**src/rtl/game_pkg.sv**
```systemverilog
// rtl/game_pkg.sv - shared state encodings and serve constants for the brick-breaker game
package game_pkg;

  typedef enum logic [2:0] {
    S_IDLE  = 3'd0,
    S_SERVE = 3'd1,
    S_PLAY  = 3'd2,
    S_MISS  = 3'd3,
    S_WIN   = 3'd4,
    S_OVER  = 3'd5
  } state_t;

  // Serve position and launch vector loaded by the top level on serve_load
  localparam int         SERVE_X   = 320;
  localparam int         SERVE_Y   = 240;
  localparam int         SERVE_VX  = 8;
  localparam int         SERVE_VY  = 6;
  localparam logic [1:0] SERVE_DIR = 2'b10;

  // Paddle line; the ball counts as missed a few pixels below it
  localparam int         PADDLE_Y  = 467;

endpackage

```
**src/rtl/game_state_ctrl_if.sv**
```systemverilog
// rtl/game_state_ctrl_if.sv - ball-controller to game-state-controller signal bundle
interface game_state_ctrl_if;

  logic        key_start;
  logic        collision_trig;
  logic [9:0]  ball_y;
  logic        bricks_empty;
  logic        run;
  logic        serve_load;
  logic        game_start;
  logic [2:0]  state;
  logic [1:0]  lives;
  logic [15:0] score;
  logic        game_over;
  logic        win;

  // Upstream side: ball controller / keyboard, consumes the control outputs
  modport master (
    output key_start, collision_trig, ball_y, bricks_empty,
    input  run, serve_load, game_start, state, lives, score, game_over, win
  );

  // Controller side
  modport slave (
    input  key_start, collision_trig, ball_y, bricks_empty,
    output run, serve_load, game_start, state, lives, score, game_over, win
  );

endinterface

```
**src/rtl/game_state_ctrl_bcd_score4.sv**
```systemverilog
// rtl/game_state_ctrl_bcd_score4.sv - 4-digit BCD score accumulator with saturation at 9999
module bcd_score4 (
  input  logic        clk_22,
  input  logic        rst,
  input  logic        clr,
  input  logic        inc,
  input  logic [3:0]  amount,
  output logic [15:0] score
);

  logic [15:0] sum;
  logic        carry;
  logic [4:0]  digit;

  // Ripple the amount through the four decimal digits; a carry out of digit 3 means overflow
  always_comb begin
    sum   = score;
    carry = 1'b0;
    digit = 5'd0;
    for (int i = 0; i < 4; i++) begin
      digit = {1'b0, score[4*i +: 4]} + {1'b0, (i == 0) ? amount : 4'd0} + {4'd0, carry};
      if (digit > 5'd9) begin
        sum[4*i +: 4] = 4'(digit - 5'd10);
        carry         = 1'b1;
      end else begin
        sum[4*i +: 4] = digit[3:0];
        carry         = 1'b0;
      end
    end
  end

  // Clear wins over increment; overflow pins the display at 9999 instead of wrapping
  always_ff @(posedge clk_22 or posedge rst) begin
    if (rst) begin
      score <= 16'h0000;
    end else if (clr) begin
      score <= 16'h0000;
    end else if (inc) begin
      score <= carry ? 16'h9999 : sum;
    end
  end

endmodule

```
**src/rtl/game_state_ctrl.sv**
```systemverilog
// rtl/game_state_ctrl.sv - round, lives and score controller for the brick-breaker game
module game_state_ctrl
  import game_pkg::*;
#(
  parameter int LIVES_INIT   = 3,
  parameter int MISS_Y       = PADDLE_Y + 3,
  parameter int SERVE_DELAY  = 24,
  parameter int BRICK_POINTS = 1,
  parameter int END_HOLD     = 48
) (
  input logic               clk_22,
  input logic               rst,
  game_state_ctrl_if.slave  bus
);

  localparam int SW = (SERVE_DELAY > 1) ? $clog2(SERVE_DELAY) : 1;
  localparam int EW = (END_HOLD > 1) ? $clog2(END_HOLD) : 1;

  state_t      st;
  logic        key_q;
  logic [SW-1:0] serve_cnt;
  logic [EW-1:0] end_cnt;
  logic [1:0]  lives;
  logic        run;
  logic        serve_load;
  logic        game_start;
  logic        game_over;
  logic        win;

  logic        start_edge;
  logic        end_done;
  logic        miss;
  logic        accept_start;
  logic        score_inc;

  assign start_edge   = bus.key_start & ~key_q;
  assign end_done     = (end_cnt == EW'(END_HOLD - 1));
  assign miss         = (bus.ball_y >= 10'(MISS_Y));
  // A new game may begin from idle, or from an end screen once it has been shown long enough
  assign accept_start = start_edge &
                        ((st == S_IDLE) | (((st == S_WIN) | (st == S_OVER)) & end_done));
  assign score_inc    = (st == S_PLAY) & bus.collision_trig;

  bcd_score4 u_score (
    .clk_22 (clk_22),
    .rst    (rst),
    .clr    (accept_start),
    .inc    (score_inc),
    .amount (4'(BRICK_POINTS)),
    .score  (bus.score)
  );

  // Game-tick FSM: every output is registered so a decision shows up one tick later
  always_ff @(posedge clk_22 or posedge rst) begin
    if (rst) begin
      st         <= S_IDLE;
      key_q      <= 1'b0;
      serve_cnt  <= '0;
      end_cnt    <= '0;
      lives      <= 2'(LIVES_INIT);
      run        <= 1'b0;
      serve_load <= 1'b0;
      game_start <= 1'b0;
      game_over  <= 1'b0;
      win        <= 1'b0;
    end else begin
      key_q      <= bus.key_start;
      serve_load <= 1'b0;
      game_start <= 1'b0;
      case (st)
        S_IDLE: begin
          run <= 1'b0;
          if (accept_start) begin
            lives      <= 2'(LIVES_INIT);
            game_start <= 1'b1;
            serve_load <= 1'b1;
            serve_cnt  <= '0;
            st         <= S_SERVE;
          end
        end
        S_SERVE: begin
          run <= 1'b0;
          if (serve_cnt == SW'(SERVE_DELAY - 1)) begin
            run <= 1'b1;
            st  <= S_PLAY;
          end else begin
            serve_cnt <= serve_cnt + SW'(1);
          end
        end
        S_PLAY: begin
          run <= 1'b1;
          // An empty field beats a simultaneous miss, so the last life is never lost on a win
          if (bus.bricks_empty) begin
            run     <= 1'b0;
            win     <= 1'b1;
            end_cnt <= '0;
            st      <= S_WIN;
          end else if (miss) begin
            run <= 1'b0;
            if (lives > 2'd1) begin
              lives      <= lives - 2'd1;
              serve_load <= 1'b1;
              serve_cnt  <= '0;
              st         <= S_MISS;
            end else begin
              lives     <= 2'd0;
              game_over <= 1'b1;
              end_cnt   <= '0;
              st        <= S_OVER;
            end
          end
        end
        S_MISS: begin
          run       <= 1'b0;
          serve_cnt <= '0;
          st        <= S_SERVE;
        end
        S_WIN, S_OVER: begin
          run <= 1'b0;
          if (accept_start) begin
            win        <= 1'b0;
            game_over  <= 1'b0;
            lives      <= 2'(LIVES_INIT);
            game_start <= 1'b1;
            serve_load <= 1'b1;
            serve_cnt  <= '0;
            st         <= S_SERVE;
          end else if (!end_done) begin
            end_cnt <= end_cnt + EW'(1);
          end
        end
        default: begin
          run <= 1'b0;
          st  <= S_IDLE;
        end
      endcase
    end
  end

  assign bus.state      = st;
  assign bus.run        = run;
  assign bus.serve_load = serve_load;
  assign bus.game_start = game_start;
  assign bus.lives      = lives;
  assign bus.game_over  = game_over;
  assign bus.win        = win;

endmodule
```
**src/flat_wrapper.sv**
```systemverilog
// flat-port wrapper written by rule: the top's interface ports become plain ports
module game_state_ctrl_flat import game_pkg::*;
#(
  parameter int LIVES_INIT   = 3,
  parameter int MISS_Y       = PADDLE_Y + 3,
  parameter int SERVE_DELAY  = 24,
  parameter int BRICK_POINTS = 1,
  parameter int END_HOLD     = 48
)
  (clk_22, rst, bus_key_start, bus_collision_trig, bus_ball_y, bus_bricks_empty, bus_run, bus_serve_load, bus_game_start, bus_state, bus_lives, bus_score, bus_game_over, bus_win);
  game_state_ctrl_if bus_i ();
  input logic clk_22;
  input logic rst;
  input wire logic [$bits(bus_i.key_start)-1:0] bus_key_start;
  input wire logic [$bits(bus_i.collision_trig)-1:0] bus_collision_trig;
  input wire logic [$bits(bus_i.ball_y)-1:0] bus_ball_y;
  input wire logic [$bits(bus_i.bricks_empty)-1:0] bus_bricks_empty;
  output wire logic [$bits(bus_i.run)-1:0] bus_run;
  output wire logic [$bits(bus_i.serve_load)-1:0] bus_serve_load;
  output wire logic [$bits(bus_i.game_start)-1:0] bus_game_start;
  output wire logic [$bits(bus_i.state)-1:0] bus_state;
  output wire logic [$bits(bus_i.lives)-1:0] bus_lives;
  output wire logic [$bits(bus_i.score)-1:0] bus_score;
  output wire logic [$bits(bus_i.game_over)-1:0] bus_game_over;
  output wire logic [$bits(bus_i.win)-1:0] bus_win;
  assign bus_i.key_start = bus_key_start;
  assign bus_i.collision_trig = bus_collision_trig;
  assign bus_i.ball_y = bus_ball_y;
  assign bus_i.bricks_empty = bus_bricks_empty;
  assign bus_run = bus_i.run;
  assign bus_serve_load = bus_i.serve_load;
  assign bus_game_start = bus_i.game_start;
  assign bus_state = bus_i.state;
  assign bus_lives = bus_i.lives;
  assign bus_score = bus_i.score;
  assign bus_game_over = bus_i.game_over;
  assign bus_win = bus_i.win;
  game_state_ctrl #(.LIVES_INIT(LIVES_INIT), .MISS_Y(MISS_Y), .SERVE_DELAY(SERVE_DELAY), .BRICK_POINTS(BRICK_POINTS), .END_HOLD(END_HOLD)) u_core (.clk_22(clk_22), .rst(rst), .bus(bus_i));
endmodule
```
**config.mk**
```make
export PLATFORM = ihp-sg13g2
export DESIGN_NAME = game_state_ctrl_flat
export DESIGN_NICKNAME = d
export VERILOG_FILES = /design/src/rtl/game_pkg.sv /design/src/rtl/game_state_ctrl_if.sv /design/src/rtl/game_state_ctrl_bcd_score4.sv /design/src/rtl/game_state_ctrl.sv /design/src/flat_wrapper.sv
export SDC_FILE = /design/constraint.sdc
export NUM_CORES = 1
export LEC_CHECK = 0
export ABC_AREA = 1
export BUFFER_PORTS_ARGS = -buffer_cell sg13g2_buf_2
export CAP_MARGIN = 20
export CORE_MARGIN = 20
export CORE_UTILIZATION = 56
export CTS_CLUSTER_DIAMETER = 120
export DETAILED_ROUTE_END_ITERATION = 10
export PLACE_DENSITY = 0.82
export SLEW_MARGIN = 40
export SYNTH_ARGS = -nofsm -noshare
export SYNTH_HDL_FRONTEND = slang
export SYNTH_SLANG_ARGS = --single-unit
```
**constraint.sdc**
```tcl
create_clock -name clk_22 -period 1.8 [get_ports clk_22]
set_input_delay 0.36 -clock clk_22 [delete_from_list [all_inputs] [get_ports clk_22]]
set_output_delay 0.36 -clock clk_22 [all_outputs]
set_load 0.02 [all_outputs]
```
==> run metrics, run 1 <==
# hold bufs at CTS=0; Crit Path Category=register to register; largest net degree at the start of global routing=9; DRT Pass-1 Iters=4; Die Y=122 um; post-detail-place hpwl=5.31 mm; Filler cells=315; Hold Fails Final Rpt=0; period utilization=about nine tenths; post-synthesis xor/xnor area fraction=2.31%; Tap Cells=0; type of origin of the critical path=register; PortBufs=39; Compound-Gate Fraction of Synth Area=under 10%; Rows=20; register area share after synthesis=around half; GR Overflow Total=0; clk buf depth=2; HP Class=primary input to register; final WL=just under 7 mm; cell count of the worst reg-to-reg path=14; Yosys reg bits=38; crit path time final=roughly 1600 ps; final RePlAce weighted congestion=~0.56; drt wl/cell=between 20 and 25 um; Final setup viols=0; Max-Cap Viols=0; Cells after DPL=322; core area=between 6000 and 7000 um^2; final slew viol count=0; share of cells above drive strength 1=a little under a fifth; drt initial violations=90; latest clock arrival within the worst-skew pair=around 230 ps; Crit. End Element=register; antenna fix cells=0; Crit path required time=about 1900 ps; Slew @ Worst Pin=229 ps; count of cell types in the netlist=24; largest family of logic cells by synthesized area=simple AND/OR/NAND/NOR gates; drt drc=0; Worst Skew=about 5.8 ps; crit path DAT=about 1800 ps; vias per cell=between 5 and 6; Via Count=between 1,500 and 2,000; Mapped Nets=289; Pwr Density=about 600 nW/um^2; Root Driver=buf_4; clock transition at the registers of the reported paths=40 ps; Die Wd=approximately 120 um; number of nets in the layout=~350; portion of netlist area occupied by mux cells=0%; netlist area before placement=about 3800 um^2; Detail Route Antenna Nets=0; worst hold path depth=1; Post-Syn Instances=roughly 270; most common cell after layout, fill and taps aside=nand2_1; TritonCTS buffer count=9; CTS tree=done; Simple-Gate Fraction of Synth Area=about 33%; Slew headroom=between 90% and 100%; die footprint=about 15,000 um^2; Area growth syn-to-layout=16.4%; Syn Area/Cell=~14 um^2; max-fanout violation count=0; initial core utilization=about three fifths; GRT Total Usage=~6.8%; leakage power=approximately 130 nW; Peak Freq=just over 600 MHz; Post-Layout Cell Count=339; yosys warns=1; I/O pin count=41; vias in the first global route=between 1,500 and 2,000; Critical Path Fanout Max=5; commonest non-fill, non-tap cells in the layout=nand2_1 (76), buf_2 (43), inv_1 (39); initial antenna violation count=0; # clock sinks=38; first-pass GRT wire length=11.0 mm; fin util=71.1%; status=completed; H-tree depth=3; worst vdd ir=13.1 mV
## final timing paths
check	from	endpoint	slack, ps
worst max-delay path	u_core.u_score.score[1]	u_core.u_score.score[14]	150
worst min-delay path	bus_key_start	u_core.key_q	230
worst max register to register	u_core.u_score.score[1]	u_core.u_score.score[14]	150
worst min register to register	u_core.bus.win	u_core.bus.win	300
max in group asynchronous	rst	u_core.u_score.score[12]	920
min in group asynchronous	rst	u_core.bus.lives[0]	440
## synth_stat cells, drive strengths merged
library cell	count	area, um^2
and2	1	9.07
inv	37	201
nor3	7	70.8
nand3b	1	12.7
a22oi	1	10.8
xor2	3	43.5
buf	4	38.1
nand2b	4	36.3
o21ai	23	209
nor2b	3	27.2
nor2	26	196
a21o	2	25.4
dfrbpq	38	1860
and3	2	25.4
nand2	81	606
a21oi	12	109
xnor2	3	43.5
nand3	23	209
nand4	3	32.7
## metal layers
metal | share of wire (%) | vias up | GRT usage [%] | wire (um)
Metal1 | - | 1038 | - | -
Metal2 | 57 | 798 | 18.6 | 3840
Metal3 | 41 | 35 | 9.50 | 2780
Metal4 | 2.5 | 0 | 0.130 | 169
Metal5 | 0 | - | 0 | 0
## area by class of cell
cell class | instances | area, um^2 | area share (%)
clock inverter | 2 | 10.9 | 0.248
timing repair buffer | 58 | 506 | 11.5
sequential | 38 | 1860 | 42.5
multi-input combinational | 195 | 1670 | 38.1
clock buffer | 9 | 131 | 2.98
inverter | 37 | 201 | 4.59
## cells by family after synthesis
group | Yosys count
xor+xnor | 6
buf+inv | 41
compound gates | 38
flops | 38
simple gates | 151
## stage by stage
step | setup WS (ps) | power, mW | instance area, um^2 | setup TNS [ps] | hold slack, ps
floorplan | 259 | 2.02 | 3770 | 0 | 264
global placement | 186 | 2.23 | 4190 | 0 | 272
detailed placement | 114 | 2.26 | 4190 | 0 | 289
CTS | 75.8 | 2.63 | 4330 | 0 | 220
global route | -34.1 | 2.77 | 4390 | -34.1 | 206
finish | 155 | 2.62 | 4390 | 0 | 228
## report_power, final
group	switching [mW]	internal, mW	total (mW)
Sequential	0.124	1.44	1.57
Clock	0.189	0.186	0.376
Combinational	0.422	0.256	0.678
## flip-flops by register name, summed over array words and instances, names as in the netlist
register               flops
u_core.u_score.score      16
u_core.end_cnt             6
u_core.serve_cnt           5
u_core.bus.state           3
u_core.bus.lives           2
u_core.bus.game_over       1
u_core.bus.game_start      1
u_core.bus.run             1
u_core.bus.serve_load      1
u_core.bus.win             1
u_core.key_q               1
## critical path: stages (launching register included)
cell and delay, ps:
dfrbpq_1 240, xor2_1 190, nor2_2 80, nand2_2 40, nand3_1 100, nand3_1 100
nand3_1 130, nand3_1 100, nand3_1 120, buf_1 120, nor2_2 90, nand2_1 70
nand2_1 40, nand2_1 50, a21oi_1 60
## timing repair
action | 4_1_cts | 5_1_grt
setup endpoints to repair | 0 | 14
setup buffers | 0 | 6
resized for setup | 0 | 3
Note: power is estimated with default switching activity, not from simulation.
==> run 2: changes to the inputs <==
--- a/config.mk
+++ b/config.mk
@@ -12,7 +12,7 @@
 export CORE_UTILIZATION = 56
 export CTS_CLUSTER_DIAMETER = 120
 export DETAILED_ROUTE_END_ITERATION = 10
-export PLACE_DENSITY = 0.82
+export PLACE_DENSITY_LB_ADDON = 0.12
 export SLEW_MARGIN = 40
 export SYNTH_ARGS = -nofsm -noshare
 export SYNTH_HDL_FRONTEND = slang
==> run metrics, run 2 (synthesis gave the netlist of run 1 again) <==
share of cells above drive strength 1=17.5% (-1.4 points); Final WS setup=114 ps (-40.3 ps); status=completed; Clock Power Share=14.3% (about the same); DRT Pass-1 Iters=4 (unchanged); leakage power=132 nW (+0.48%); internal cell power=1.89 mW (+0.32%); latest clock arrival within the worst-skew pair=220 ps (about the same); crit path time final=1690 ps (+40.3 ps); drt initial violations=88 (-2.2%); Tap Cells=0 (unchanged); Max-Cap Viols=0 (unchanged); vias in the first global route=1,808 (-0.77%); Slew @ Worst Pin=239 ps (+9.51 ps); setup repair after global routing missed its margin=yes; Filler cells=314 (-0.32%); Flop pwr share=59.5% (-0.3 points); worst slack, placed=153 ps (+39.7 ps); post-route cell area=4360 um^2 (-0.58%); antenna fix cells=0 (unchanged); Pwr Density=604 nW/um^2 (+1.1%); initial core utilization=61.1% (unchanged); Crit. End Element=register; H-tree depth=3 (unchanged); # clock sinks=38 (unchanged); Root Driver=buf_4; biggest regs=u_core.u_score.score x16, u_core.end_cnt x6, u_core.serve_cnt x5; number of flip-flops under the largest register name=16 (unchanged); Die Y=122 um (unchanged); Multi-input gate area=1670 um^2 (-0.43%); Peak Freq=593 MHz (-2.4%); post-detail-place hpwl=5.25 mm (-1.2%); vias per cell=5.54 (+0.40%); final slew viol count=0 (unchanged); register with the most flip-flops=u_core.u_score.score; worst vdd ir=4.47 mV (-66%); final WL=6.72 mm (-1.1%); Critical Path Fanout Max=6 (+1); crit path DAT=1790 ps (+40 ps); Final setup viols=0 (unchanged); Reg area=1870 um^2 (about the same); Sw Ratio=28.2% (+0.12 points); NetSw=742 uW (+0.92%); first-pass GRT wire length=10.8 mm (-2.4%); initial antenna violation count=0 (unchanged); type of origin of the critical path=register; Die Wd=122 um (unchanged); Area growth syn-to-layout=15.8%; CTS tree=done; Crit Path Category=register to register; TritonCTS buffer count=9 (unchanged); max-fanout violation count=0 (unchanged); Rows=20 (unchanged); clock transition at the registers of the reported paths=40 ps (about the same); Slew headroom=90.5% (-0.38 points); GRT Total Usage=6.56% (-0.22 points); dominant delay contributor by cell family on the critical path=simple AND/OR/NAND/NOR gates; Detail Route Antenna Nets=0 (unchanged); Hold Fails Final Rpt=0 (unchanged); Via Count=1,873 (+0.11%); Worst Skew=4.58 ps (-1.18 ps); slowest stage delay, CP=220 ps (-20 ps); Crit path top cell by count=buf_1; placed cell areas=4180 um^2 (-0.30%); CP Buf/Inv Count=4 (+3); core area=6170 um^2 (unchanged); most common cell after layout, fill and taps aside=nand2_1; HP Class=primary input to register; number of nets in the layout=353 (-0.28%); commonest non-fill, non-tap cells in the layout=nand2_1 (76), buf_2 (40), inv_1 (39); drt drc=0 (unchanged); GR Overflow Total=0 (unchanged); final RePlAce weighted congestion=0.548 (-1.7%); die footprint=14,900 um^2 (unchanged); Crit path required time=1900 ps (about the same); largest net degree at the start of global routing=9 (unchanged); total negative slack=0 ps (unchanged); critical-path cell list=nand3_1, nor2_1, nand4_1, o21ai_1, nand3_1, buf_1, inv_1, nor2_1, buf_1, buf_1, nand2_1, nand2_1; CP max-delay cell=dfrbpq_1; clk buf depth=2 (unchanged); Comb pwr share=26.1% (+0.2 points); period utilization=93.6% (+2.2 points); # hold bufs at CTS=0 (unchanged); drt wl/cell=19.9 um (-0.80%); PortBufs=39 (unchanged); I/O pin count=41 (unchanged)
[run 2: worst paths after layout]
kind	from	end	slack, ps	cells after the start
max in group asynchronous	rst	u_core.u_score.score[11]	1020	3
min in group asynchronous	rst	u_core.u_score.score[1]	470	2
hold reg to reg	u_core.bus.win	u_core.bus.win	300	2
setup reg to reg	u_core.end_cnt[0]	u_core.u_score.score[0]	110	12
hold / removal	bus_key_start	u_core.key_q	240	1
setup / recovery	u_core.end_cnt[0]	u_core.u_score.score[0]	110	12
[run 2: power groups by stage]
stage	logic, mW	clock network, mW	registers, mW
6_report	0.689	0.378	1.57
3_5_place_dp	0.679	0	1.58
3_3_place_gp	0.659	0	1.57
4_1_cts	0.680	0.388	1.56
5_1_grt	0.773	0.423	1.59
2_1_floorplan	0.407	0	1.61
[run 2: stage by stage]
step	util (%)	power, mW	hold slack [ps]	instances
detailed placement	67.7	2.26	283	322
global placement	67.7	2.23	278	322
floorplan	-	2.02	264	274
CTS	70.0	2.63	233	333
finish	70.7	2.63	237	338
global route	70.7	2.78	217	338
[run 2: cell type report]
class	count	share of cell area, %
repair buffers	57	11.2
clock buffers	9	3.00
multi-input cells	195	38.2
flip-flops and latches	38	42.8
inverters	37	4.62
clock inverters	2	0.250
[run 2: repair_timing]
item	in CTS	in global routing
endpoints found under the setup margin	0	14
setup buffers	0	5
gates resized for setup	0	3
[run 2: per-layer routing]
metal	wire [um]	share of wire [%]	GRT usage [%]	vias to the layer above
Metal1	-	-	-	1034
Metal5	0	0	0	-
Metal4	44	0.66	0	0
Metal3	3030	45	10.4	9
Metal2	3640	54	16.6	830
==> run 3: changes to the inputs <==
==> constraint.sdc (replaced) <==
create_clock -name clk_22 -period 1.8 [get_ports clk_22]
set_input_delay 0 -clock clk_22 [delete_from_list [all_inputs] [get_ports clk_22]]
set_output_delay 0 -clock clk_22 [all_outputs]
set_load 0.02 [all_outputs]
==> run metrics, run 3 (synthesis gave the netlist of run 1 again) <==
crit path DAT=1720 ps (-70 ps); post-detail-place hpwl=5.25 mm (about the same); antenna fix cells=0 (unchanged); fin util=71.4% (+0.68 points); Worst Skew=3.55 ps (-1.04 ps); Die Y=122 um (unchanged); TritonCTS buffer count=9 (unchanged); clk buf depth=2 (unchanged); register with the most flip-flops=u_core.u_score.score; I/O pin count=41 (unchanged); first-pass GRT wire length=10.6 mm (-1.0%); max-fanout violation count=0 (unchanged); Hold Fails Final Rpt=0 (unchanged); total chip power=2.61 mW (-0.75%); share of cells above drive strength 1=17.5% (+0.088 points); Rows=20 (unchanged); H-tree depth=3 (unchanged); leakage power=133 nW (+0.58%); HP Class=primary input to register; Multi-input gate area=1670 um^2 (+0.22%); CP Launch Point=u_core.u_score.score[0]; Filler cells=296 (-5.7%); Crit. End Element=register; Critical Path Fanout Max=7 (+1); Die Wd=122 um (unchanged); Final WS setup=177 ps (+62.8 ps); drt initial violations=79 (-10%); core area=6170 um^2 (unchanged); vias per cell=5.51 (-0.48%); type of origin of the critical path=register; placed cell areas=4180 um^2 (+0.17%); GRT Total Usage=6.49% (-0.071 points); Area growth syn-to-layout=16.9%; Tap Cells=0 (unchanged); worst hold slack=39.3 ps (-197 ps); Max-Cap Viols=0 (unchanged); worst slack, placed=124 ps (-29.9 ps); clock transition at the registers of the reported paths=40 ps (about the same); # clock sinks=38 (unchanged); Metal3 Routed Length=2.94 mm (-3.0%); Final setup viols=0 (unchanged); Root Driver=buf_4; end of the critical path=u_core.u_score.score[3]; DRT Pass-1 Iters=4 (unchanged); Routed Metal4 length=170 um (+290%); Via Count=1,886 (+0.69%); GR Overflow Total=0 (unchanged); drt wl/cell=19.4 um (-2.2%); Post-Layout Cell Count=342 (+1.2%); crit path time final=1620 ps (-62.8 ps); WL Metal2=3.54 mm (-2.9%); Detail Route Antenna Nets=0 (unchanged); die footprint=14,900 um^2 (unchanged); cell count of the worst reg-to-reg path=15 (+3); Crit Path Category=register to register; Crit path required time=1900 ps (about the same); Pwr Density=594 nW/um^2 (-1.7%); Slew headroom=90.7% (+0.21 points); period utilization=90.2% (-3.5 points); latest clock arrival within the worst-skew pair=220 ps (about the same); setup repair after global routing missed its margin=yes; worst vdd ir=5.40 mV (+21%); status=completed; r2r setup slk=180 ps (+60 ps); CTS tree=done; total negative slack=0 ps (unchanged); Cells after DPL=323 (+0.31%); largest net degree at the start of global routing=9 (unchanged); reg2reg start=u_core.u_score.score[0]; final RePlAce weighted congestion=0.548 (about the same); post-route cell area=4400 um^2 (+0.96%); most common cell after layout, fill and taps aside=nand2_1; vias in the first global route=1,759 (-2.7%); number of nets in the layout=357 (+1.1%); R2R Path End=u_core.u_score.score[3]; number of flip-flops under the largest register name=16 (unchanged); commonest non-fill, non-tap cells in the layout=nand2_1 (76), buf_2 (40), inv_1 (39); Reg area=1870 um^2 (unchanged); PortBufs=39 (unchanged); drt drc=0 (unchanged); initial core utilization=61.1% (unchanged); Peak Freq=616 MHz (+3.9%); initial antenna violation count=0 (unchanged); final slew viol count=0 (unchanged); biggest regs=u_core.u_score.score x16, u_core.end_cnt x6, u_core.serve_cnt x5; Slew @ Worst Pin=233 ps (-5.27 ps); final WL=6.64 mm (-1.1%)
## run 3: how the worst min path moves through the flow
stage | startpoint | to | depth (start not counted)
after floorplan | bus_key_start | u_core.key_q | 0
after global routing | bus_bricks_empty | u_core.bus.win | 4
final | bus_bricks_empty | u_core.bus.win | 4
after CTS | bus_bricks_empty | u_core.bus.win | 4
after detailed placement | bus_key_start | u_core.key_q | 1
after global placement | bus_key_start | u_core.key_q | 1
## run 3: layout make-up
type,instances,area share [%]
inverters,37,4.58
multi-input cells,195,37.9
clock buffers,9,2.97
clock inverters,2,0.247
flip-flops and latches,38,42.4
repair buffers,61,11.9
## run 3: power breakdown
part	switching (mW)	internal, mW
Clock	0.183	0.186
Sequential	0.123	1.45
Combinational	0.420	0.255
Total	0.727	1.89
## run 3: repair_timing
action                                 4_1_cts  5_1_grt
endpoints found under the hold margin        1        0
setup endpoints to repair                    0       13
hold buffers                                 1        0
setup buffers                                0        7
resized for setup                            0        4
## run 3: worst max-delay path, cell delays in order (launching register included)
cell      delay, ps
dfrbpq_2        220
nand2_2          80
nor3_2          130
nor2_2           70
nand2_2          40
nand3_1         100
nand3_1          90
nand3_1         130
nand3_1          90
nand3_1         120
nand3_1          80
nand2_2         110
buf_2           120
nand2_1          40
nand2_1          50
nand2_1          50
## run 3: per-layer routing
layer | GRT usage [%] | vias up | share of wire (%)
Metal5 | 0 | - | 0
Metal4 | 0 | 0 | 2.6
Metal3 | 9.95 | 29 | 44
Metal2 | 16.9 | 817 | 53
Metal1 | - | 1040 | -
